File: config.mk
export PLATFORM = ihp-sg13g2
export DESIGN_NAME = axis_pipe_chain
export DESIGN_NICKNAME = d
export VERILOG_FILES = /design/src/rtl/axis_pipe_chain_pkg.sv /design/src/rtl/axis_pipe_chain_skid_stage.sv /design/src/rtl/axis_pipe_chain.sv
export SDC_FILE = /design/constraint.sdc
export NUM_CORES = 1
export LEC_CHECK = 0
export BUFFER_PORTS_ARGS = -buffer_cell sg13g2_buf_2
export CORE_AREA = 18 18 195 234
export CTS_CLUSTER_DIAMETER = 30
export DETAILED_ROUTE_END_ITERATION = 8
export DIE_AREA = 0 0 213 252
export GPL_TIMING_DRIVEN = 0
export PLACE_DENSITY_LB_ADDON = 0.25
export SLEW_MARGIN = 20
export SYNTH_ARGS = -nofsm -noshare
export SYNTH_HDL_FRONTEND = slang
export SYNTH_SLANG_ARGS = --single-unit
File: constraint.sdc
create_clock -name clk -period 2.11 [get_ports clk]
set_input_delay 0.211 -clock clk [delete_from_list [all_inputs] [get_ports clk]]
set_output_delay 0.211 -clock clk [all_outputs]
set_load 0.02 [all_outputs]
File: src/rtl/axis_pipe_chain_pkg.sv
// Shared helpers for the AXI-Stream register chain: sizing of the occupancy counter.
package axis_pipe_chain_pkg;

    // One count value per storage slot plus zero; a chain with no slots still gets one bit.
    function automatic int occ_width(input int depth, input int reg_ready);
        int slots;
        slots = depth * (1 + reg_ready);
        return (slots == 0) ? 1 : $clog2(slots + 1);
    endfunction

endpackage

File: src/rtl/axis_pipe_chain_skid_stage.sv
// One AXI-Stream register slice: a plain valid/data register, or a 2-entry skid buffer
// whose upstream ready comes straight from a flop.
module axis_skid_stage #(
    parameter int WIDTH     = 32,
    parameter int REG_READY = 1
) (
    input  logic             clk,
    input  logic             rst,
    input  logic             flush,
    input  logic [WIDTH-1:0] s_data,
    input  logic             s_valid,
    output logic             s_ready,
    output logic [WIDTH-1:0] m_data,
    output logic             m_valid,
    input  logic             m_ready
);

    if (REG_READY != 0) begin : g_skid
        logic             mv_q, mv_d;
        logic             sv_q, sv_d;
        logic [WIDTH-1:0] md_q, md_d;
        logic [WIDTH-1:0] sd_q, sd_d;
        logic             accept;

        assign accept = s_valid & ~sv_q;

        always_comb begin
            // NOTE: every signal written here gets a default first, so no path can infer a latch.
            mv_d = mv_q;
            sv_d = sv_q;
            md_d = md_q;
            sd_d = sd_q;
            if (flush) begin
                mv_d = 1'b0;
                sv_d = 1'b0;
            end else if (~mv_q | m_ready) begin
                // Main is free this cycle: the skid beat is older, so it goes first.
                if (sv_q) begin
                    md_d = sd_q;
                    sv_d = 1'b0;
                end else if (accept) begin
                    md_d = s_data;
                    mv_d = 1'b1;
                end else begin
                    mv_d = 1'b0;
                end
            end else if (accept) begin
                sd_d = s_data;
                sv_d = 1'b1;
            end
        end

        // NOTE: clocked state uses non-blocking assignments so every flop samples pre-edge values.
        always_ff @(posedge clk or posedge rst) begin
            if (rst) begin
                mv_q <= 1'b0;
                sv_q <= 1'b0;
            end else begin
                mv_q <= mv_d;
                sv_q <= sv_d;
            end
        end

        // NOTE: payload registers are deliberately left unreset; the valid bits alone say what is held.
        always_ff @(posedge clk) begin
            md_q <= md_d;
            sd_q <= sd_d;
        end

        assign s_ready = ~sv_q;
        assign m_valid = mv_q;
        assign m_data  = md_q;
    end else begin : g_reg
        logic             v_q, v_d;
        logic [WIDTH-1:0] d_q, d_d;

        assign s_ready = ~v_q | m_ready;

        always_comb begin
            v_d = v_q;
            d_d = d_q;
            if (flush) begin
                v_d = 1'b0;
            end else if (s_valid & s_ready) begin
                v_d = 1'b1;
                d_d = s_data;
            end else if (m_ready) begin
                v_d = 1'b0;
            end
        end

        always_ff @(posedge clk or posedge rst) begin
            if (rst) begin
                v_q <= 1'b0;
            end else begin
                v_q <= v_d;
            end
        end

        always_ff @(posedge clk) begin
            d_q <= d_d;
        end

        assign m_valid = v_q;
        assign m_data  = d_q;
    end

endmodule

File: src/rtl/axis_pipe_chain.sv
// DEPTH cascaded AXI-Stream register slices with synchronous flush and a live beat count.
// DEPTH=0 collapses to wires.
module axis_pipe_chain
    import axis_pipe_chain_pkg::*;
#(
    parameter int WIDTH     = 32,
    parameter int DEPTH     = 2,
    parameter int REG_READY = 1
) (
    input  logic                                    clk,
    input  logic                                    rst,
    input  logic                                    flush,
    input  logic [WIDTH-1:0]                        s_rx_tdata,
    input  logic                                    s_rx_tvalid,
    output logic                                    s_rx_tready,
    output logic [WIDTH-1:0]                        m_tx_tdata,
    output logic                                    m_tx_tvalid,
    input  logic                                    m_tx_tready,
    output logic [occ_width(DEPTH, REG_READY)-1:0]  occupancy,
    output logic                                    empty
);

    localparam int OCC_W = occ_width(DEPTH, REG_READY);

    if (DEPTH == 0) begin : g_wire
        logic unused_flush;
        assign unused_flush = flush;
        assign s_rx_tready  = m_tx_tready & ~rst;
        assign m_tx_tvalid  = s_rx_tvalid & ~rst;
        assign m_tx_tdata   = s_rx_tdata;
        assign occupancy    = '0;
        assign empty        = 1'b1;
    end else begin : g_chain
        logic [WIDTH-1:0] c_data [DEPTH+1];
        logic [DEPTH:0]   c_valid;
        logic [DEPTH:0]   c_ready;
        logic             s_xfer;
        logic             m_xfer;
        logic [OCC_W-1:0] occ_q, occ_d;

        // Flush blocks both ends so nothing crosses the boundary while the stages clear.
        assign c_data[0]      = s_rx_tdata;
        assign c_valid[0]     = s_rx_tvalid & ~flush;
        assign c_ready[DEPTH] = m_tx_tready & ~flush;

        for (genvar k = 0; k < DEPTH; k++) begin : g_stage
            axis_skid_stage #(
                .WIDTH     (WIDTH),
                .REG_READY (REG_READY)
            ) u_stage (
                .clk     (clk),
                .rst     (rst),
                .flush   (flush),
                .s_data  (c_data[k]),
                .s_valid (c_valid[k]),
                .s_ready (c_ready[k]),
                .m_data  (c_data[k+1]),
                .m_valid (c_valid[k+1]),
                .m_ready (c_ready[k+1])
            );
        end

        assign s_rx_tready = c_ready[0] & ~flush & ~rst;
        assign m_tx_tvalid = c_valid[DEPTH] & ~flush;
        assign m_tx_tdata  = c_data[DEPTH];

        // Internal hand-offs keep the total constant, so only the two edges move the count.
        assign s_xfer = s_rx_tvalid & s_rx_tready;
        assign m_xfer = m_tx_tvalid & m_tx_tready;

        always_comb begin
            occ_d = occ_q;
            if (flush) begin
                occ_d = '0;
            end else if (s_xfer & ~m_xfer) begin
                occ_d = occ_q + 1'b1;
            end else if (m_xfer & ~s_xfer) begin
                occ_d = occ_q - 1'b1;
            end
        end

        always_ff @(posedge clk or posedge rst) begin
            if (rst) begin
                occ_q <= '0;
            end else begin
                occ_q <= occ_d;
            end
        end

        assign occupancy = occ_q;
        assign empty     = (occ_q == '0);
    end

endmodule

[After elaboration in Yosys (flattened, before gate mapping)]
Index checks and enable logic that the tools add are counted.
Cells by class
  add/sub/neg operators: 2
  $mul: 0
  divide/modulo/power cells: 0
  magnitude comparators: 0
  eq/ne operators: 2
  shift operators: 0
  multiplexer cells: 21
  bitwise logic cells: 23
  reduce and logical (&&, ||, !) cells: 14
Operator list (count)
  $mux 32: 4
  $mux 1: 14
  $reduce_and 3->1: 4
  $and 1x1->1: 11
  $not 1->1: 10
  $mux 3: 3
  $reduce_bool 3->1: 3
  $reduce_bool 2->1: 4
  $ne 2x2->1 const B: 2
  $reduce_and 2->1: 2
  $add 3x1->3 const B: 1
  $logic_not 3->1: 1
  $sub 3x1->3 const B: 1
  $or 1x1->1: 2
Word-level totals
  bits in registers: 135
  latch bits: 0
  RAM bits: 0
  ROM bits: 0
  output and inout port bits: 38
  logic and storage cells: 71
  memories: 0

[Longest topological paths before layout]
Gate-level depths: netlist (run 1).
  depth after elaboration: 9
  gate-level depth with buffers: 7

[Cells and area by module]
From an unflattened synthesis (run 1), not the netlist that was laid out.
Second synthesis, totals
  cell total of the unflattened synthesis: 398
  area, all modules: 10875.4 um2
By module, submodules not included
  axis_skid_stage: instances 2, cells each 185, area an instance 5241.8 um2
  axis_pipe_chain: instances 1, cells each 28, area an instance 391.8 um2

[Worst setup path after synthesis (run 1)]
No wires, ideal clock.
  path type: input-to-reg
  start point: input port m_tx_tready
  end point: register g_chain.g_stage[1].u_stage.g_skid.sd_q[0]
  setup time: 122 ps
  data arrival time: 930 ps
  data required time: 1988 ps
  slack: 1058 ps
  stages on the path: 4
  buffers on the path: 1
  cells stage by stage: nand2b_2 > nor4_2 > buf_8 > mux2_1
On the way
  longest elaborated chain between the ends: 4
Ends and longest elaborated chain
  start: declaration: line axis_pipe_chain.sv:18  | input logic m_tx_tready,
  $and 1x1->1: line axis_pipe_chain.sv:44  | assign c_ready[DEPTH] = m_tx_tready & ~flush;
  $or 1x1->1: line axis_pipe_chain_skid_stage.sv:36  | end else if (~mv_q | m_ready) begin
  $not 1->1 (no line)
  $reduce_and 3->1 (no line)
  end signal: assignment: line axis_pipe_chain_skid_stage.sv:67  | sd_q <= sd_d;
  end: declaration: line axis_pipe_chain_skid_stage.sv:22  | logic [WIDTH-1:0] sd_q, sd_d;
No other way between the ends.
A chain may end at the register's enable or synchronous reset.

[Worst setup path after layout (run 1)]
  start point: register g_chain.g_stage[0].u_stage.g_skid.sv_q
  end point: output port s_rx_tready
On the way
  longest elaborated chain between the ends: 3
Ends and longest elaborated chain
  start: declaration: line axis_pipe_chain_skid_stage.sv:20  | logic sv_q, sv_d;
  start signal: assignment: line axis_pipe_chain_skid_stage.sv:60  | sv_q <= sv_d;
  $not 1->1: line axis_pipe_chain_skid_stage.sv:70  | assign s_ready = ~sv_q;
  $and 1x1->1 (2 in series): line axis_pipe_chain.sv:63  | assign s_rx_tready = c_ready[0] & ~flush & ~rst;
  end: declaration: line axis_pipe_chain.sv:15  | output logic s_rx_tready,
No other way between the ends.

==> impl_metrics.ini, run 1 <==
[status]
status = finished, violations left
violations = fanout limit

[grt]
grt_pass1_vias = 4379
grt_overflow_total = 0
grt_pass1_wl_um = 30500
grt_usage_pct = 5.11
antenna_found_initial = 0
grt_max_degree = 17

[timing]
finalSetupViolations = 0
drv_fanout = 1
skew_ns = 0.0110
post-route-min-period_ns = 1.69
finalCritPeriodShare_pct = 80.1
finalMaxSlewViolations = 0
max_slew_margin_pct = 81.6
hold_viol_final = 0
fmax_mhz = 592
rsz0062_at_grt = false
tightest_slew_ns = 0.462
fin_setup_tns_ns = 0

[logic_synthesis]
yosys.area_share.xor_xnor_pct = 0.261
yosysSeqAreaShare_pct = 59.4
ys_top_cells_by_area = dfrbpq_1 (59%), mux2_1 (21%), nor2b_1 (2.9%), a21oi_1 (2.8%), buf_1 (2.7%)
synth_warnings = 1
synth_most_common_cell = dfrbpq_1
synth_compound_area_share_pct = 5.87
synth_comb_area_leader = multiplexers
synth_commonest_cells = dfrbpq_1 (135), mux2_1 (128), buf_1 (42)
syn_area_um2 = 11100
ys_ff_latch = 135
synthDominantCellAreaShare_pct = 59.4
synth.area.mux_share_pct = 21.2
synthCells = 496
yosys.area_share.simple_pct = 6.94
yosysTopAreaCell = dfrbpq_1
yosysUniqueCellTypes = 24
synth_ff_type = dfrbpq_1
avgSynthCellArea_um2 = 22.4

[layout]
nets = 822
syn_to_final_growth_pct = 31.3
antenna_cells = 0
stdcell_area_um2 = 14600
fill_cells = 2341
drive_gt1_share_pct = 18.9

[drt]
drt_iter0_markers = 124
dr.pass1.iters = 6
viasPerCell = 5.03
drc = 0
metal2_length_um = 11400
ant_nets = 0
wire_per_inst_um = 25.0
totalWireLength_um = 19800
vias = 3970
wl_metal4_um = 12
wl_metal3_um = 8400

[critical_path]
path_cells = buf_2 > buf_2 > buf_1 > buf_1 > buf_1 > nor3_1 > buf_2
cp_slowest_stage_delay_ns = 0.21
path_max_fanout = 8
critPathCaptureType = primary output
critical_path_class = reg -> out
cp-start-kind = register
cp_slowest_cell = buf_1
arrival_ns = 1.48
required_ns = 1.90

[cts]
post-cts-setup-buffers = 0
clock_path_buffers = 3
clock-sinks = 135
ctsHoldBuffers = 2
clock_latency_ns = 0.37
root_buffer = buf_8
cts_tree = built
cts_buffers = 49
clk_pin_slew_worst_paths_ns = 0.03
cts_resized = 0
h-tree-depth = 5

[run]
cap_violations = 0

[pwr]
p_per_area_nw_per_um2 = 541
power_leakage_nw = 1510
max-vdd-ir-drop_mv = 2.69

[floorplanning]
dieWidth_um = 213
ioPinCount = 75
die_area_um2 = 53700
tapCellCount = 0
core_um2 = 37400
die_y_um = 252
initial_core_util_pct = 29.8
rows = 56

[placement]
io_buffers = 74
place_area_um2 = 12900
dp_hpwl_um = 15100
place.gp.congestion = 0.494

[worst_hold_path]
hold_class = in -> reg
layer usage:
metal | global-route usage, % | part of all wire (%) | vias to the layer above
Metal5 | 0 | 0 | -
Metal4 | 0 | 0.061 | 0
Metal3 | 8.20 | 42 | 6
Metal2 | 12.6 | 57 | 1711
Metal1 | - | - | 2253
path summary, 6_finish.rpt:
check / startpoint / endpoint / slack [ns] / cells after the start
max: g_chain.g_stage[0].u_stage.g_skid.sv_q / s_rx_tready / 0.42 / 7
min: s_rx_tdata[21] / g_chain.g_stage[0].u_stage.g_skid.sd_q[21] / 0.04 / 2
max reg2reg: g_chain.g_stage[1].u_stage.g_skid.sv_q / g_chain.g_stage[1].u_stage.g_skid.sd_q[22] / 0.47 / 6
min reg2reg: g_chain.g_stage[0].u_stage.m_data[4] / g_chain.g_stage[0].u_stage.m_data[4] / 0.29 / 2
max in group asynchronous: rst / occupancy[2] / 1.84 / 2
min in group asynchronous: rst / occupancy[1] / 0.25 / 2
through the flow:
step           worst slack (ns)  instances  hold slack, ns  power [mW]  util [%]
2_1_floorplan              1.06        623           0.272        4.50         -
3_5_place_dp              0.424        725           0.288        4.76      34.6
3_3_place_gp              0.794        697           0.283        4.74      34.0
5_1_grt                   0.285        790        0.000254        8.20      39.1
4_1_cts                   0.392        783        0.000406        7.98      38.8
6_report                  0.420        790          0.0407        7.90      39.1
report_power, final:
group          switching (mW)  internal (mW)  total, mW
clock network           0.928           2.25       3.18
logic                   0.307          0.376      0.683
registers               0.118           3.92       4.04
total                    1.35           6.55       7.90
logic make-up after synthesis:
kind of cell / after synthesis
AO/OA/AOI/OAI: 71
other: 1
flip-flops: 135
multiplexers: 130
AND/OR/NAND/NOR: 91
XOR/XNOR: 2
buffers and inverters: 66
worst max-delay path, delay by kind of cell, from the launching register on:
| kind | cells | cell delay (ns) |
|---|---|---|
| flops | 1 | 0.17 |
| buf+inv | 6 | 0.85 |
| simple gates | 1 | 0.09 |
sequential cells by signal, indices dropped and copies added, names as in the netlist:
register                             flops
g_chain.g_stage.u_stage.m_data          64
g_chain.g_stage.u_stage.m_valid          2
g_chain.g_stage.u_stage.g_skid.sd_q     64
g_chain.g_stage.u_stage.g_skid.sv_q      2
occupancy                                3
cell type report:
| class | instances | area (um2) | share of cell area, % |
|---|---|---|---|
| Multi-Input combinational cell | 294 | 3820 | 26.1 |
| Inverter | 3 | 16.3 | 0.112 |
| Sequential cell | 135 | 6610 | 45.2 |
| Buffer | 63 | 677 | 4.63 |
| Clock inverter | 7 | 38.1 | 0.261 |
| Clock buffer | 49 | 1500 | 10.3 |
| Timing Repair Buffer | 111 | 1020 | 6.99 |
| Tie cell | 128 | 929 | 6.36 |
placed cells by master, fill, tap and decap left out, drive strengths merged, types with 2 or more instances in the layout:
cell type	count
dfrbpq	135
mux2	130
and2	2
dlygate4sd3	9
nand2	34
buf	214
tiehi	128
a21oi	34
o21ai	33
inv	10
nand2b	4
nor3	4
a22oi	3
xnor2	2
nor2b	36
nor2	9
(Power assumes the default switching activity.)
==> run 2, diff against run 1 <==
==> constraint.sdc (replaced) <==
create_clock -name clk -period 1.4 [get_ports clk]
set_input_delay 0.14 -clock clk [delete_from_list [all_inputs] [get_ports clk]]
set_output_delay 0.14 -clock clk [all_outputs]
set_load 0.02 [all_outputs]
==> run 2 against run 1 <==
Net effect: the run still ends with fanout limit unresolved; non-clock buffer count increased by 30; largest cell class unchanged; clock-buffer cell count unchanged; clock skew decreased by 0.0011 ns; critical path depth unchanged; utilization increased by 1.5 points; critical endpoint is now g_chain.g_stage[0].u_stage.g_skid.sd_q[24]; largest power group unchanged; sequential share of layout area decreased by 1.7 points; sequential power increased by 50%.
==> impl_metrics.ini, run 2 (synthesis gave the netlist of run 1 again) <==
[timing]
hold_viol_final = 0
max_slew_margin_pct = 88.3
drv_fanout = 1
tightest_slew_ns = 0.294
finalMaxSlewViolations = 0
fmax_mhz = 766
worst_slack_ns = 0.0941
rsz0062_at_grt = false
skew_ns = 0.00992
finalSetupViolations = 0
finalCritPeriodShare_pct = 93.3
post-route-min-period_ns = 1.31

[pwr]
power.switching_mw = 2.05
seq_power_share_pct = 50.9
power_leakage_nw = 1490
max-vdd-ir-drop_mv = 7.93
switching_share_pct = 17.1
clockPowerShare_pct = 40.1
comb_power_share_pct = 9.1
cellInternalPower_mw = 9.91
p_per_area_nw_per_um2 = 788

[critical_path]
path_cells = buf_8 > buf_4 > nand3b_1 > nor2_2 > buf_8 > buf_1 > mux2_1
cp_common_cell = buf_8
critical_path_class = reg -> reg
path_buf_inv = 4
path_max_fanout = 8
path_delay_family = buffers and inverters
required_ns = 1.65
critPathCaptureType = register
cp_slowest_cell = buf_1
cp_slowest_stage_delay_ns = 0.22
arrival_ns = 1.55
cp-start-kind = register

[floorplanning]
die_area_um2 = 53700
tapCellCount = 0
die_y_um = 252
ioPinCount = 75
initial_core_util_pct = 29.8
rows = 56
dieWidth_um = 213
core_um2 = 37400

[grt]
antenna_found_initial = 0
grt_usage_pct = 5.19
grt_pass1_wl_um = 31100
grt_max_degree = 17
grt_overflow_total = 0
grt_pass1_vias = 4526

[cts]
clock-sinks = 135
root_buffer = buf_8
clk_pin_slew_worst_paths_ns = 0.03
clock_path_buffers = 3
cts_tree = built
clock_latency_ns = 0.37
cts_buffers = 49
h-tree-depth = 5

[run]
cap_violations = 0

[placement]
place.gp.congestion = 0.494
dp_slack_ns = -0.286
place_inst = 725
io_buffers = 74
dp_hpwl_um = 15100

[layout]
final_common_cell = dfrbpq_1
final_cell_count_no_fill = 820
nets = 852
antenna_cells = 0
final_cell_mix = dfrbpq_1 (135), mux2_1 (128), tiehi (128)
drive_gt1_share_pct = 20.4
syn_to_final_growth_pct = 36.4

[drt]
viasPerCell = 4.98
wire_per_inst_um = 24.5
totalWireLength_um = 20100
ant_nets = 0
dr.pass1.iters = 4
vias = 4081
drt_iter0_markers = 123
drc = 0

[status]
violations = fanout limit
status = finished, violations left

[worst_hold_path]
hold_class = in -> reg
-- run 2: cell count changes in the layout (fill, tap and decap cells not counted) --
| cell | before | now |
|---|---|---|
| buf_2 | 84 | 90 |
| buf_4 | 0 | 8 |
| buf_8 | 43 | 46 |
| buf_1 | 70 | 58 |
| nor3_1 | 4 | 3 |
| nor3_2 | 0 | 1 |
| dlygate4sd3_1 | 9 | 34 |
-- run 2: per-layer routing --
metal   GRT usage (%)  routed length [um]  vias to the layer above  share of wire (%)
Metal5              0                   0                        -                  0
Metal4              0                  25                        0               0.12
Metal3           8.18                8440                        6                 42
Metal2           13.0               11600                     1761                 58
Metal1              -                   -                     2314                  -
-- run 2: worst min-delay path, stage by stage --
cell and delay [ns]:
buf_2 0.07, nand2b_2 0.10, nor2_1 0.04
-- run 2: area by class of cell --
type	instances	area (um2)
clock buffer	49	1500
clock inverter	7	38.1
tie	128	929
timing repair buffer	142	1580
fill	2311	22200
buffer	62	680
multi-input combinational	294	3820
sequential	135	6610
inverter	3	16.3
-- run 2: path summary, 6_finish.rpt --
kind / startpoint / to / slack (ns) / cells after the start
max: g_chain.g_stage[1].u_stage.g_skid.sv_q / g_chain.g_stage[0].u_stage.g_skid.sd_q[24] / 0.09 / 7
max in group asynchronous: rst / occupancy[2] / 1.20 / 2
min in group asynchronous: rst / occupancy[1] / 0.18 / 2
min: m_tx_tready / g_chain.g_stage[1].u_stage.g_skid.sv_q / 0.02 / 3
min reg2reg: g_chain.g_stage[0].u_stage.m_data[4] / g_chain.g_stage[0].u_stage.m_data[4] / 0.29 / 2
max reg2reg: g_chain.g_stage[1].u_stage.g_skid.sv_q / g_chain.g_stage[0].u_stage.g_skid.sd_q[24] / 0.09 / 7
-- run 2: what timing repair did --
item / in CTS / in global routing
endpoints found under the setup margin: 101 / 84
hold buffers: 33 / 1
pin swaps: 2 / 1
setup buffers: 5 / 1
resized for setup: 20 / 9
endpoints found under the hold margin: 36 / 1
-- run 2: power by group through the flow --
stage	combinational [mW]	clock (mW)	sequential [mW]
3_3_place_gp	1.01	0	6.13
5_1_grt	1.20	5.08	6.14
4_1_cts	1.10	4.88	6.10
6_report	1.08	4.79	6.08
2_1_floorplan	0.712	0	6.06
3_5_place_dp	1.03	0	6.14
-- run 2: metrics by stage --
step | power, mW | setup TNS, ns | hold WS [ns] | cell area, um2 | util, %
after global placement | 7.14 | 0 | 0.283 | 12700 | 34.0
after global routing | 12.4 | 0 | 0.00659 | 15200 | 40.6
after CTS | 12.1 | 0 | 0.00440 | 15100 | 40.5
after detailed placement | 7.17 | -19.59 | 0.288 | 12900 | 34.6
after floorplan | 6.78 | 0 | 0.253 | 12100 | -
final | 12.0 | 0 | 0.0190 | 15200 | 40.6
==> run 3, diff against run 2 <==
--- a/config.mk
+++ b/config.mk
@@ -6,12 +6,15 @@
 export NUM_CORES = 1
 export LEC_CHECK = 0
 export BUFFER_PORTS_ARGS = -buffer_cell sg13g2_buf_2
+export CELL_PAD_IN_SITES_DETAIL_PLACEMENT = 2
+export CELL_PAD_IN_SITES_GLOBAL_PLACEMENT = 2
 export CORE_AREA = 18 18 195 234
 export CTS_CLUSTER_DIAMETER = 30
 export DETAILED_ROUTE_END_ITERATION = 8
 export DIE_AREA = 0 0 213 252
 export GPL_TIMING_DRIVEN = 0
 export PLACE_DENSITY_LB_ADDON = 0.25
+export SETUP_SLACK_MARGIN = 0.3
 export SLEW_MARGIN = 20
 export SYNTH_ARGS = -nofsm -noshare
 export SYNTH_HDL_FRONTEND = slang
==> run 3 against run 2 <==
Net effect: the flow still finishes with violations (fanout limit); worst hold slack better by 0.076 ns; clock power up 1%; first-iteration DRC count up 43%; register-to-register slack better by 0.06 ns; combinational power up 17%; power up 2.2%; sequential power about the same; clock-buffer cell count unchanged; highest routed layer unchanged.
==> impl_metrics.ini, run 3 (synthesis gave the netlist of run 1 again) <==
[timing]
post-route-min-period_ns = 1.29
finalCritPeriodShare_pct = 92.4
drv_fanout = 1
skew_ns = 0.0141
finalMaxSlewViolations = 0
fmax_mhz = 773
tightest_slew_ns = 0.260
rsz0062_at_grt = true
max_slew_margin_pct = 89.6
finalSetupViolations = 0
hold_viol_final = 0

[cts]
cts_tree = built
cts_buffers = 49
clock_latency_ns = 0.37
root_buffer = buf_8
clk_pin_slew_worst_paths_ns = 0.03
clock_path_buffers = 3
h-tree-depth = 5
clock-sinks = 135

[drt]
wire_per_inst_um = 29.7
viasPerCell = 5.10
drc = 0
totalWireLength_um = 25700
metal2_length_um = 15700
ant_nets = 0
drt_iter0_markers = 176
wl_metal4_um = 307
vias = 4406
dr.pass1.iters = 4
wl_metal3_um = 9620

[placement]
place_area_um2 = 12900
dp_hpwl_um = 17700
io_buffers = 74
place.gp.congestion = 0.476
place_inst = 725

[run]
cap_violations = 0

[layout]
syn_to_final_growth_pct = 54.2
fill_cells = 2223
stdcell_area_um2 = 17200
nets = 896
final_cell_count_no_fill = 864
antenna_cells = 0
final_common_cell = dfrbpq_1
final_cell_mix = dfrbpq_1 (133), mux2_1 (128), tiehi (128)
drive_gt1_share_pct = 26.6

[floorplanning]
die_area_um2 = 53700
ioPinCount = 75
rows = 56
initial_core_util_pct = 29.8
tapCellCount = 0
die_y_um = 252
dieWidth_um = 213
core_um2 = 37400

[critical_path]
critical_path_class = reg -> out
critPathCaptureType = primary output
required_ns = 1.26
path_max_fanout = 2
arrival_ns = 1.15
cp-start-kind = register

[pwr]
max-vdd-ir-drop_mv = 8.59
power_leakage_nw = 1430
p_per_area_nw_per_um2 = 712

[grt]
grt_overflow_total = 0
grt_pass1_wl_um = 37900
grt_pass1_vias = 4996
grt_usage_pct = 6.31
grt_max_degree = 17
antenna_found_initial = 0

[status]
status = finished, violations left
violations = fanout limit

[worst_hold_path]
hold_class = in -> reg
-- run 3: cell count changes in the layout (fill, tap and decap cells not counted), sizes merged --
cell / before / now
buf: 219 / 262
dlygate4sd3: 34 / 35
-- run 3: repair_timing --
item | 4_1_cts | 5_1_grt
pin swaps | 6 | 15
setup endpoints to repair | 132 | 128
gates cloned | 0 | 0
hold endpoints to repair | 35 | 0
hold buffers | 35 | 0
resized for setup | 134 | 54
setup buffers | 29 | 19
-- run 3: final cells by class --
cell class / instances / area (um2) / area share (%)
clock inverters: 7 / 38.1 / 0.222
clock buffers: 49 / 1500 / 8.77
multi-input cells: 294 / 3920 / 22.9
tie cells: 128 / 929 / 5.41
plain buffers: 63 / 1130 / 6.60
inverters: 3 / 29.0 / 0.169
repair buffers: 185 / 2990 / 17.4
flip-flops and latches: 135 / 6620 / 38.6
-- run 3: routing by layer --
layer   global-route usage (%)  vias up  part of all wire, %
Metal1                       -     2399                    -
Metal4                   0.104        0                  1.2
Metal3                    8.89       30                   38
Metal2                    17.1     1977                   61
Metal5                       0        -                    0
-- run 3: final timing paths --
kind / cells past startpoint / slack [ns] / to / startpoint
setup / recovery: 7 / 0.11 / s_rx_tready / g_chain.g_stage[0].u_stage.g_skid.sv_q
hold / removal: 4 / 0.1 / g_chain.g_stage[1].u_stage.m_valid / m_tx_tready
setup reg to reg: 10 / 0.15 / g_chain.g_stage[0].u_stage.g_skid.sd_q[21] / g_chain.g_stage[0].u_stage.g_skid.sv_q
hold reg to reg: 2 / 0.29 / g_chain.g_stage[0].u_stage.m_data[18] / g_chain.g_stage[0].u_stage.m_data[18]
max in group asynchronous: 2 / 1.14 / occupancy[2] / rst
min in group asynchronous: 2 / 0.23 / g_chain.g_stage[1].u_stage.m_valid / rst
-- run 3: worst max-delay path, stage by stage, from the launching register on --
cell	delay [ns]
dfrbpq_1	0.18
buf_8	0.08
buf_16	0.07
buf_16	0.07
buf_16	0.07
buf_16	0.07
nor3_2	0.11
buf_2	0.14
-- run 3: where the power goes --
| group | switching (mW) | internal [mW] | total (mW) |
|---|---|---|---|
| sequential | 0.208 | 5.91 | 6.11 |
| clock | 1.44 | 3.40 | 4.84 |
| combinational | 0.541 | 0.722 | 1.26 |
-- run 3: through the flow --
stage	power, mW	TNS (ns)	setup WS, ns	util (%)	hold WS, ns
6_report	12.2	0	0.106	45.9	0.0950
5_1_grt	12.7	0	0.0192	45.9	0.0779
4_1_cts	12.2	0	0.0560	44.1	0.0196
3_5_place_dp	7.21	-24.23	-0.309	34.6	0.293
3_3_place_gp	7.15	0	0.0682	34.0	0.282
2_1_floorplan	6.78	0	0.366	-	0.253
